[config.mk]
export PLATFORM = asap7
export DESIGN_NAME = hilo_muldiv_unit
export DESIGN_NICKNAME = d
export VERILOG_FILES = /design/src/rtl/hilo_muldiv_unit.sv
export SDC_FILE = /design/constraint.sdc
export NUM_CORES = 1
export LEC_CHECK = 0
export BUFFER_PORTS_ARGS = -buffer_cell BUFx4_ASAP7_75t_R
export CAP_MARGIN = 10
export CORE_AREA = 1 1 26.7 26.9
export CORNER = WC
export CTS_BUF_LIST = BUFx8_ASAP7_75t_R
export CTS_CLUSTER_SIZE = 8
export DETAILED_ROUTE_END_ITERATION = 8
export DIE_AREA = 0 0 27.7 27.9
export HOLD_SLACK_MARGIN = 6.0
export PLACE_DENSITY = 0.68
export SYNTH_ARGS = -nofsm -noshare
export SYNTH_HDL_FRONTEND = slang
export SYNTH_SLANG_ARGS = --single-unit
export TNS_END_PERCENT = 20
[constraint.sdc]
# times in ps, capacitances in fF
create_clock -name clk -period 750 [get_ports clk]
set_clock_uncertainty 15 [all_clocks]
set_input_delay 150 -clock clk [delete_from_list [all_inputs] [get_ports clk]]
set_output_delay 150 -clock clk [all_outputs]
set_load 2 [all_outputs]
[src/rtl/hilo_muldiv_unit.sv]
// hilo_muldiv_unit
// Iterative unsigned MULTU/DIVU engine that owns the HI/LO register pair.
// Multiply is shift-add, divide is restoring, and each takes WIDTH RUN cycles.
// DIVU by zero completes in one cycle with hi = dividend and lo = all-ones.
// MFHI/MFLO reads are combinational. Reads stall while an operation is in flight.

module hilo_muldiv_unit #(
    parameter int WIDTH = 32,
    parameter int CNT_W = 6
) (
    input  logic             clk,
    input  logic             rst_n,
    input  logic             start,
    input  logic             div_sel,
    input  logic [WIDTH-1:0] op_a,
    input  logic [WIDTH-1:0] op_b,
    input  logic             flush,
    input  logic [1:0]       lh_sel,
    output logic [WIDTH-1:0] lh_data,
    output logic             busy,
    output logic             lh_stall,
    output logic             done,
    output logic [WIDTH-1:0] hi,
    output logic [WIDTH-1:0] lo
);

    typedef enum logic [1:0] {
        ST_IDLE = 2'b00,
        ST_RUN  = 2'b01,
        ST_DONE = 2'b10
    } state_t;

    state_t             state_r;
    logic [CNT_W-1:0]   cnt_r;
    logic               div_r;       // latched operation kind
    logic [WIDTH-1:0]   opnd_r;      // multiplicand or divisor
    logic [WIDTH-1:0]   acc_hi_r;    // product upper half or partial remainder
    logic [WIDTH-1:0]   acc_lo_r;    // multiplier/product lower half or quotient
    logic [WIDTH-1:0]   hi_r;
    logic [WIDTH-1:0]   lo_r;
    logic               busy_r;
    logic               done_r;

    logic [WIDTH:0]     mul_sum_s;
    logic [WIDTH:0]     rem_sh_s;
    logic [WIDTH-1:0]   div_diff_s;
    logic               div_ge_s;
    logic [WIDTH-1:0]   acc_hi_nxt_s;
    logic [WIDTH-1:0]   acc_lo_nxt_s;
    logic [WIDTH-1:0]   lh_data_s;

    localparam logic [CNT_W-1:0] LAST_ITER = CNT_W'(WIDTH - 1);

    // One iteration of the shift-add multiply or restoring divide.
    always_comb begin
        mul_sum_s    = {1'b0, acc_hi_r};
        rem_sh_s     = {acc_hi_r, acc_lo_r[WIDTH-1]};
        div_diff_s   = rem_sh_s[WIDTH-1:0] - opnd_r;
        div_ge_s     = (rem_sh_s >= {1'b0, opnd_r});
        acc_hi_nxt_s = acc_hi_r;
        acc_lo_nxt_s = acc_lo_r;
        if (acc_lo_r[0]) begin
            mul_sum_s = {1'b0, acc_hi_r} + {1'b0, opnd_r};
        end else begin
            mul_sum_s = {1'b0, acc_hi_r};
        end
        if (div_r) begin
            // The remainder always stays below the divisor, so WIDTH bits hold it.
            if (div_ge_s) begin
                acc_hi_nxt_s = div_diff_s;
                acc_lo_nxt_s = {acc_lo_r[WIDTH-2:0], 1'b1};
            end else begin
                acc_hi_nxt_s = rem_sh_s[WIDTH-1:0];
                acc_lo_nxt_s = {acc_lo_r[WIDTH-2:0], 1'b0};
            end
        end else begin
            acc_hi_nxt_s = mul_sum_s[WIDTH:1];
            acc_lo_nxt_s = {mul_sum_s[0], acc_lo_r[WIDTH-1:1]};
        end
    end

    // Sequencer FSM with its datapath registers and registered busy/done outputs.
    always_ff @(posedge clk or negedge rst_n) begin
        if (!rst_n) begin
            state_r  <= ST_IDLE;
            cnt_r    <= {CNT_W{1'b0}};
            div_r    <= 1'b0;
            opnd_r   <= {WIDTH{1'b0}};
            acc_hi_r <= {WIDTH{1'b0}};
            acc_lo_r <= {WIDTH{1'b0}};
            hi_r     <= {WIDTH{1'b0}};
            lo_r     <= {WIDTH{1'b0}};
            busy_r   <= 1'b0;
            done_r   <= 1'b0;
        end else begin
            case (state_r)
                ST_IDLE, ST_DONE: begin
                    done_r <= 1'b0;
                    busy_r <= 1'b0;
                    state_r <= ST_IDLE;
                    // A flush in the same cycle suppresses the request.
                    if (start && !flush) begin
                        if (div_sel && (op_b == {WIDTH{1'b0}})) begin
                            state_r <= ST_DONE;
                            hi_r    <= op_a;
                            lo_r    <= {WIDTH{1'b1}};
                            done_r  <= 1'b1;
                        end else begin
                            state_r  <= ST_RUN;
                            busy_r   <= 1'b1;
                            cnt_r    <= {CNT_W{1'b0}};
                            div_r    <= div_sel;
                            acc_hi_r <= {WIDTH{1'b0}};
                            if (div_sel) begin
                                opnd_r   <= op_b;
                                acc_lo_r <= op_a;
                            end else begin
                                opnd_r   <= op_a;
                                acc_lo_r <= op_b;
                            end
                        end
                    end
                end
                ST_RUN: begin
                    done_r <= 1'b0;
                    if (flush) begin
                        state_r <= ST_IDLE;
                        busy_r  <= 1'b0;
                    end else begin
                        acc_hi_r <= acc_hi_nxt_s;
                        acc_lo_r <= acc_lo_nxt_s;
                        if (cnt_r == LAST_ITER) begin
                            state_r <= ST_DONE;
                            busy_r  <= 1'b0;
                            done_r  <= 1'b1;
                            hi_r    <= acc_hi_nxt_s;
                            lo_r    <= acc_lo_nxt_s;
                        end else begin
                            cnt_r <= cnt_r + CNT_W'(1);
                        end
                    end
                end
                default: begin
                    state_r <= ST_IDLE;
                    busy_r  <= 1'b0;
                    done_r  <= 1'b0;
                end
            endcase
        end
    end

    // MFHI/MFLO read mux; the reserved encoding reads as zero.
    always_comb begin
        lh_data_s = {WIDTH{1'b0}};
        case (lh_sel)
            2'b01:   lh_data_s = lo_r;
            2'b10:   lh_data_s = hi_r;
            default: lh_data_s = {WIDTH{1'b0}};
        endcase
    end

    assign lh_data  = lh_data_s;
    assign lh_stall = busy_r & (lh_sel != 2'b00);
    assign busy     = busy_r;
    assign done     = done_r;
    assign hi       = hi_r;
    assign lo       = lo_r;

endmodule

==> flow_metrics.py, run 1 <==
metrics = {
    "drt": {
        "drt_iter0_drc": 540,
        "drt_pass_1_iters": 4,
        "detail_route.drc_violations": 0,
        "routed_wl_microns": 7260,
        "route.vias.total": 20500,
        "vias_per_cell": 8.20,
        "route.detailed.wl_per_inst_microns": 2.90,
        "drt.antenna.violating_nets": 0,
    },
    "pwr": {
        "power_per_cell_area_mw_per_mm2": 4520,
        "power_leakage_uw": 3.01,
        "power.total_uw": 1240,
        "peakVddDrop_mv": 1.50,
    },
    "yosys": {
        "netlist_instances": 1932,
        "synth-adder-area-share_pct": 1.86,
        "yosysSeqAreaShare_pct": 26.7,
        "netlist-cell-type-count": 49,
        "synthXorXnorAreaFrac_pct": 9.01,
        "synth_comb_area_leader": "compound AO/OA/AOI/OAI gates",
        "post_synthesis_share_of_cell_area_spent_on_and_or_nand_and_nor_gates_pct": 22.2,
        "synth_compound_area_share_pct": 31.2,
        "postSynth.topFlopCell": "DFFASRHQNx1",
        "synth.avg_cell_area_sq_um": 0.125,
        "yosys_register_bits": 170,
        "synth-async-reset-ratio_pct": 100,
        "yosys_warn_count": 1,
        "syn-cell-area_sq_um": 241,
    },
    "setup_path": {
        "critical_path_source_type": "register",
        "cp.buffers_inverters": 3,
        "critical_path_class": "reg2reg",
        "critical_path.startpoint": "acc_hi_r[18]",
        "worst_setup_path_end_kind": "register",
        "worst_r2r_end": "acc_hi_r[12]",
        "critical_path.max_stage_delay_ps": 97,
        "worst_ep_required_time_ps": 798,
        "setup.worst_path.end": "acc_hi_r[12]",
        "path_max_fanout": 20,
        "timing.critical_path.depth": 12,
        "timing.critical_path.mode_cell": "AO21x1",
        "timing.rr.start": "acc_hi_r[18]",
        "timing.reg2reg.worst_path_depth": 12,
        "reg2reg_setup_slack_ps": 15,
        "worst_ep_arrival_time_ps": 783,
        "cp_slowest_cell": "DFFASRHQNx1",
        "cp_top_family": "compound AO/OA/AOI/OAI gates",
        "critical_path.cell_chain": "BUFx2 > INVx1 > AND2x2 > MAJx2 > OAI21x1 > AND3x1 > AO21x1 > NAND2x1 > BUFx3 > OA211x2 > AO21x1 > OAI22x1",
    },
    "placed_design": {
        "place_hpwl_microns": 5590,
        "gpl.final_weighted_congestion": 0.623,
        "place.port_buffers": 169,
    },
    "clock_tree": {
        "cts.reportedPaths.clkPinSlew_ps": 29,
        "clk_path_buf_depth": 2,
        "post_cts_sizing": 0,
        "cts_hold_repair.buffers": 0,
        "cts_sinks": 170,
        "post_cts.repair.setup_buffers": 0,
        "tritoncts_clock_tree": "built",
        "clock_latency_reported_for_the_late_side_of_the_worst_skew_pair_ps": 100,
        "cts_root_buffer": "BUFx8",
        "cts_max_level": 4,
        "cts-buffers-inserted": 17,
    },
    "floorplanning": {
        "floorplan.initialDensity_pct": 36.7,
        "die_x_microns": 27.7,
        "num_rows": 95,
        "die-height_microns": 27.9,
        "core_sq_um": 658,
        "design.die.area_sq_um": 773,
        "design.portCount": 170,
    },
    "timing": {
        "clock.fmax_mhz": 1360,
        "worstMarginPinSlew_ps": 312,
        "rsz0062_at_grt": "false",
        "min_period_over_period_pct": 98.0,
        "final-hold-violation-count": 0,
        "slew_violations": 0,
        "worst_slew_margin_rel_pct": 2.38,
        "setup_viol": 0,
        "setup_total_negative_slack_ps": 0,
        "timing.final.crit_period_ps": 735,
    },
    "global_route": {
        "globalRoutem3Util_pct": 22.5,
        "grt_util_all_layers_pct": 11.1,
        "grt_overflow": 0,
        "grt_use_m4_pct": 3.21,
        "grt_pass1_vias": 17900,
        "largest_net_degree_at_the_start_of_global_routing": 81,
        "globalRoute.busiestLayer": "M2",
        "grt_pass1_wl_microns": 10600,
        "gr-usage-m2_pct": 25.5,
    },
    "job": {
        "maxCapViolCount": 0,
    },
    "min_path": {
        "worst_hold_path_type": "in2async",
    },
    "cells_and_area": {
        "layout_common_cells": "INVx1, AO21x1, AND2x2",
        "antenna_cells": 0,
        "final_common_cell": "INVx1",
        "area.growth.synth_to_final_pct": 14.1,
        "finalNetCount": 2323,
        "layout-drive-gt1-share_pct": 43.7,
    },
    "status": {
        "outcome": "finished clean",
    },
}
-- metrics by stage --
step           instance area, sq um  setup slack [ps]  utilization (%)  hold slack, ps  cells
6_report                        275              15.3             41.8            35.2   2501
5_1_grt                         275              4.58             41.8            30.8   2501
4_1_cts                         275              23.9             41.8            34.5   2501
3_5_place_dp                    270              3.33             41.0            66.7   2469
3_3_place_gp                    270              11.1             41.0            65.7   2469
2_1_floorplan                   249              26.9                -            62.9   2101
-- per-layer routing --
metal  up-vias  routed length (microns)
M6           4                        1
M1        7187                        -
M3        1758                     3530
M7           -                       14
M2       11300                     2450
M4         220                     1020
M5          10                      237
-- power by group --
group	switching [uW]	internal [uW]	total [uW]
registers	40.3	214	255
logic	416	413	831
clock network	89.2	69.0	158
total	545	696	1240
-- area by class of cell --
type | instances | area [sq um]
multi-input cells | 1405 | 155
flip-flops and latches | 170 | 64.4
clock inverters | 15 | 2.25
clock buffers | 17 | 2.97
fillers | 3223 | 383
tie cells | 170 | 7.44
repair buffers | 295 | 27.7
inverters | 191 | 8.44
well taps | 238 | 6.94
-- how the worst min path moves through the flow --
stage / start / to / slack [ps] / cells past startpoint
6_report: rst_n / opnd_r[10] / 35 / 1
5_1_grt: rst_n / opnd_r[10] / 31 / 1
4_1_cts: rst_n / opnd_r[10] / 35 / 1
3_5_place_dp: cnt_r[5] / cnt_r[5] / 67 / 1
3_3_place_gp: cnt_r[5] / cnt_r[5] / 66 / 1
2_1_floorplan: cnt_r[5] / cnt_r[5] / 63 / 1
-- state kept, by name (all words and copies together) (netlist names) --
name / cells
done: 1
acc_hi_r: 32
acc_lo_r: 32
cnt_r: 6
div_r: 1
opnd_r: 32
state_r: 2
hi: 32
lo: 32
-- cell usage after synthesis, types with 22 or more instances --
master,instances,area (sq um)
INVx1,189,8.27
AO21x1,184,16.1
AND2x2,176,15.4
DFFASRHQNx1,170,64.4
BUFx2,137,9.99
OA21x2,133,13.6
NAND2x1,131,11.5
XNOR2x2,88,14.1
OA211x2,85,9.91
OR3x1,81,7.09
OR2x2,56,4.90
OAI22x1,49,7.14
AND3x1,45,3.94
XOR2x2,42,6.74
OAI21x1,41,4.78
AND4x1,37,3.78
AO221x1,36,5.25
AOI21x1,32,3.73
MAJx2,31,4.07
OA22x2,22,3.21
-- kinds of logic after synthesis --
logic type	count (synthesis)
xor+xnor	135
flops	170
simple gates	583
other cells	1
compound gates	654
fa+ha+maj	33
buf+inv	356
(Power assumes the default switching activity.)
==> run 2, diff against run 1 <==
PLACE_DENSITY = 0.7   (was 0.68)
clock period = 593 ps   (was 750 ps; I/O delays follow)
==> flow_metrics.py, run 2 (synthesis gave the netlist of run 1 again) <==
metrics = {
    "status": {
        "outcome": "finished, violations left",
        "violated_checks": "setup timing",
    },
    "floorplanning": {
        "design.die.area_sq_um": 773,
        "floorplan.initialDensity_pct": 36.7,
        "core_sq_um": 658,
        "die-height_microns": 27.9,
        "die_x_microns": 27.7,
        "design.portCount": 170,
        "num_rows": 95,
    },
    "clock_tree": {
        "cts_sinks": 170,
        "clock_latency_reported_for_the_late_side_of_the_worst_skew_pair_ps": 101,
        "cts.reportedPaths.clkPinSlew_ps": 32,
        "cts_hold_repair.buffers": 0,
        "clk_path_buf_depth": 2,
        "tritoncts_clock_tree": "built",
        "cts-buffers-inserted": 17,
        "cts_root_buffer": "BUFx8",
        "cts_max_level": 4,
    },
    "drt": {
        "m4WireLength_microns": 1070,
        "route.detailed.wl_per_inst_microns": 2.66,
        "detail_route.drc_violations": 0,
        "vias_per_cell": 7.78,
        "drt.antenna.violating_nets": 0,
        "drt_pass_1_iters": 6,
        "m3_wire_length_microns": 3760,
        "drt_iter0_drc": 577,
        "routed_wl_microns": 7610,
        "route.vias.total": 22200,
        "wl_m2_microns": 2550,
    },
    "timing": {
        "rsz0062_at_grt": "true",
        "worst_slew_margin_rel_pct": 23.4,
        "setup_slack_ps": -112,
        "holdWs_ps": 18.0,
        "setup_viol": 66,
        "worstMarginPinSlew_ps": 245,
        "final-hold-violation-count": 0,
        "min_period_over_period_pct": 119,
        "clock.fmax_mhz": 1420,
        "setup_total_negative_slack_ps": -5702,
        "timing.final.crit_period_ps": 705,
        "slew_violations": 0,
    },
    "job": {
        "maxCapViolCount": 0,
    },
    "global_route": {
        "grt_overflow": 0,
        "largest_net_degree_at_the_start_of_global_routing": 81,
        "grt_util_all_layers_pct": 11.5,
        "grt_pass1_vias": 19600,
        "grt_pass1_wl_microns": 11100,
    },
    "setup_path": {
        "path_max_fanout": 4,
        "critical_path_class": "reg2reg",
        "worst_ep_required_time_ps": 648,
        "worst_ep_arrival_time_ps": 760,
        "worst_setup_path_end_kind": "register",
        "critical_path_source_type": "register",
    },
    "cells_and_area": {
        "area.growth.synth_to_final_pct": 27.0,
        "finalInstanceArea_sq_um": 306,
        "area_occupied_by_multi_input_gates_sq_um": 155,
        "layout-drive-gt1-share_pct": 51.8,
        "layout_common_cells": "BUFx2, INVx1, AO21x1",
        "register_area_sq_um": 64.4,
        "final.fill_count": 3240,
        "antenna_cells": 0,
        "finalNetCount": 2680,
        "final_common_cell": "BUFx2",
    },
    "placed_design": {
        "place_hpwl_microns": 6090,
        "gpl.final_weighted_congestion": 0.626,
        "place.port_buffers": 169,
        "dpl_cell_area_sq_um": 296,
    },
    "pwr": {
        "power.total_uw": 1780,
        "power_leakage_uw": 3.67,
        "power_per_cell_area_mw_per_mm2": 5800,
        "peakVddDrop_mv": 1.91,
    },
    "min_path": {
        "worst_hold_path_type": "in2async",
    },
}
[run 2: changes by cell type in the layout (fill, tap and decap cells not counted), sizes merged]
cell | before | now
CKINVDC | 4 | 7
INV | 202 | 199
BUF | 312 | 669
[run 2: area by class of cell]
type | instances | share of cell area, %
well taps | 238 | 2.27
clock buffers | 17 | 0.971
tie cells | 170 | 2.43
multi-input cells | 1405 | 50.8
clock inverters | 15 | 1.04
inverters | 191 | 2.77
repair buffers | 652 | 18.7
flip-flops and latches | 170 | 21.0
[run 2: power breakdown]
part | switching [uW] | internal (uW)
Clock | 124 | 91.7
Combinational | 574 | 662
Sequential | 49.5 | 271
[run 2: final timing paths]
kind | from | slack (ps) | depth (start not counted) | endpoint
max | acc_hi_r[6] | -112 | 11 | hi[30]
max reg2reg | acc_hi_r[6] | -112 | 11 | hi[30]
max in group asynchronous | rst_n | 375 | 2 | acc_lo_r[7]
min | rst_n | 18 | 1 | opnd_r[12]
min in group clk | cnt_r[5] | 68 | 1 | cnt_r[5]
min reg2reg | cnt_r[5] | 68 | 1 | cnt_r[5]
[run 2: routing by layer]
metal / up-vias / track usage (%) / part of all wire, %
M3: 1893 / 24.2 / 49
M1: 7900 / - / -
M2: 12200 / 26.3 / 34
M5: 4 / 2.36 / 3.0
M7: - / 0 / 0
M4: 213 / 3.22 / 14
M6: 0 / 0 / 0
[run 2: what timing repair did]
action                     4_1_cts  5_1_grt
setup buffers                   19       10
gates cloned                     3        0
resized for setup               30       18
setup endpoints to repair       99       87
pin swaps                       47       44
[run 2: through the flow]
step / instances / utilization [%] / worst slack, ps
after floorplan: 2101 / - / -117
after global placement: 2794 / 45.0 / -124
after detailed placement: 2794 / 45.0 / -128
after CTS: 2848 / 46.4 / -96.9
after global routing: 2858 / 46.6 / -116
final: 2858 / 46.6 / -112
[run 2: worst max-delay path: stages, from the launching register on]
cell and delay [ps]:
DFFASRHQNx1 125, BUFx3 46, XOR2x2 55, AND4x1 47, AOI211x1 44, OA211x2 73, OA211x2 60, XNOR2x2 44
NAND2x1 19, XNOR2x2 60, AOI211x1 33, OA22x2 47
==> run 3, diff against run 2 <==
RECOVER_POWER = 25   (was not set)
==> flow_metrics.py, run 3 (synthesis gave the netlist of run 1 again) <==
metrics = {
    "status": {
        "outcome": "finished, violations left",
        "violated_checks": "slew limit, setup timing",
    },
    "min_path": {
        "worst_hold_path_type": "reg2reg",
    },
    "cells_and_area": {
        "layout-drive-gt1-share_pct": 51.8,
        "register_area_sq_um": 64.4,
        "final.fill_count": 3240,
        "area_occupied_by_multi_input_gates_sq_um": 155,
        "area.growth.synth_to_final_pct": 26.9,
        "final_common_cell": "BUFx2",
        "antenna_cells": 0,
        "layout_common_cells": "BUFx2, INVx1, AO21x1",
        "finalNetCount": 2680,
    },
    "pwr": {
        "power_switching_share_pct": 42.1,
        "combinationalPowerShare_pct": 69.8,
        "power_frac_clock_pct": 12.2,
        "internal-power_uw": 1020,
        "peakVddDrop_mv": 1.91,
        "power_switching_uw": 748,
        "power_leakage_uw": 3.66,
        "sequentialPowerShare_pct": 18.1,
        "power_per_cell_area_mw_per_mm2": 5800,
    },
    "floorplanning": {
        "num_rows": 95,
        "design.portCount": 170,
        "floorplan.initialDensity_pct": 36.7,
        "die-height_microns": 27.9,
        "core_sq_um": 658,
        "design.die.area_sq_um": 773,
        "die_x_microns": 27.7,
    },
    "setup_path": {
        "path_max_fanout": 4,
        "cp_slowest_cell": "DFFASRHQNx1",
        "worst_ep_arrival_time_ps": 760,
        "critical_path_source_type": "register",
        "worst_ep_required_time_ps": 648,
        "critical_path_class": "reg2reg",
        "critical_path.max_stage_delay_ps": 125,
        "critical_path.cell_chain": "BUFx3 > XOR2x2 > AND4x1 > AOI211x1 > OA211x2 > OA211x2 > XNOR2x2 > NAND2x1 > XNOR2x2 > AOI211x1 > OA22x2",
        "worst_setup_path_end_kind": "register",
    },
    "timing": {
        "setup_viol": 66,
        "timing.final.crit_period_ps": 705,
        "setup_slack_ps": -112,
        "worstMarginPinSlew_ps": 476,
        "final-hold-violation-count": 0,
        "min_period_over_period_pct": 119,
        "worst_slew_margin_rel_pct": -48.8,
        "holdWs_ps": 67.8,
        "rsz0062_at_grt": "true",
        "slew_violations": 112,
        "clock.fmax_mhz": 1420,
    },
    "job": {
        "maxCapViolCount": 0,
    },
    "drt": {
        "wl_m2_microns": 2550,
        "route.detailed.wl_per_inst_microns": 2.66,
        "drt_iter0_drc": 577,
        "routed_wl_microns": 7610,
        "route.vias.total": 22200,
        "m4WireLength_microns": 1070,
        "m3_wire_length_microns": 3760,
        "detail_route.drc_violations": 0,
        "drt_pass_1_iters": 6,
        "drt.antenna.violating_nets": 0,
        "vias_per_cell": 7.78,
    },
    "global_route": {
        "grt_util_all_layers_pct": 11.5,
        "largest_net_degree_at_the_start_of_global_routing": 81,
        "grt_pass1_vias": 19600,
        "grt_overflow": 0,
        "grt_pass1_wl_microns": 11100,
    },
    "clock_tree": {
        "tritoncts_clock_tree": "built",
        "cts_root_buffer": "BUFx8",
        "cts_sinks": 170,
        "clock_latency_reported_for_the_late_side_of_the_worst_skew_pair_ps": 101,
        "cts_hold_repair.buffers": 0,
        "cts_max_level": 4,
        "cts-buffers-inserted": 17,
        "cts.reportedPaths.clkPinSlew_ps": 32,
        "clk_path_buf_depth": 2,
    },
    "placed_design": {
        "place_hpwl_microns": 6090,
        "dpl_worst_slack_ps": -128,
        "place.port_buffers": 169,
        "gpl.final_weighted_congestion": 0.626,
    },
}
run 3: cell count changes in the layout (fill, tap and decap cells not counted):
cell / delta
BUFx6f: -1
BUFx2: +3
BUFx5: -1
BUFx8: -1
run 3: path summary, 6_finish.rpt:
path	cells past startpoint	slack, ps	to	from
max in group asynchronous	2	106	acc_lo_r[21]	rst_n
min in group asynchronous	1	113	opnd_r[12]	rst_n
hold reg to reg	1	68	cnt_r[5]	cnt_r[5]
setup / recovery	11	-112	hi[30]	acc_hi_r[6]
setup reg to reg	11	-112	hi[30]	acc_hi_r[6]
hold / removal	1	68	cnt_r[5]	cnt_r[5]
run 3: power by group through the flow:
stage          registers, uW  logic (uW)  clock network (uW)
2_1_floorplan            304         896                   0
3_3_place_gp             324        1180                   0
3_5_place_dp             324        1190                   0
4_1_cts                  319        1210                 215
5_1_grt                  323        1280                 224
6_report                 321        1240                 216
run 3: area by class of cell:
class / instances / area share (%)
Tie cell: 170 / 2.43
Clock buffer: 17 / 0.972
Multi-Input combinational cell: 1405 / 50.8
Sequential cell: 170 / 21.1
Tap cell: 238 / 2.27
Clock inverter: 15 / 1.04
Timing Repair Buffer: 652 / 18.7
Inverter: 191 / 2.77
run 3: per-stage QoR:
stage | total power [uW] | TNS (ps) | cell area, sq um | cells | utilization [%]
floorplan | 1200 | -5310 | 249 | 2101 | -
global placement | 1510 | -14832 | 296 | 2794 | 45.0
detailed placement | 1520 | -15772 | 296 | 2794 | 45.0
CTS | 1750 | -5194 | 305 | 2848 | 46.4
global route | 1820 | -6148 | 306 | 2858 | 46.5
finish | 1780 | -5702 | 306 | 2858 | 46.5
run 3: timing repair:
action                     4_1_cts  5_1_grt
setup endpoints to repair       99       87
pin swaps                       47       44
setup buffers                   19       10
gates cloned                     3        0
gates resized for setup         30       18
run 3: layer usage:
layer | global-route usage [%] | part of all wire [%] | vias to the layer above
M3 | 24.2 | 49 | 1893
M1 | - | - | 7900
M4 | 3.22 | 14 | 210
M2 | 26.3 | 33 | 12200
M7 | 0 | 0 | -
M5 | 2.36 | 3.0 | 6
M6 | 0 | 0 | 0
run 3: critical path: cells and delay by family, from the launching register on:
kind / cells / cell delay [ps]
flip-flops: 1 / 125
AND/OR/NAND/NOR: 2 / 66
AO/OA/AOI/OAI: 5 / 257
buffers and inverters: 1 / 46
XOR/XNOR: 3 / 160
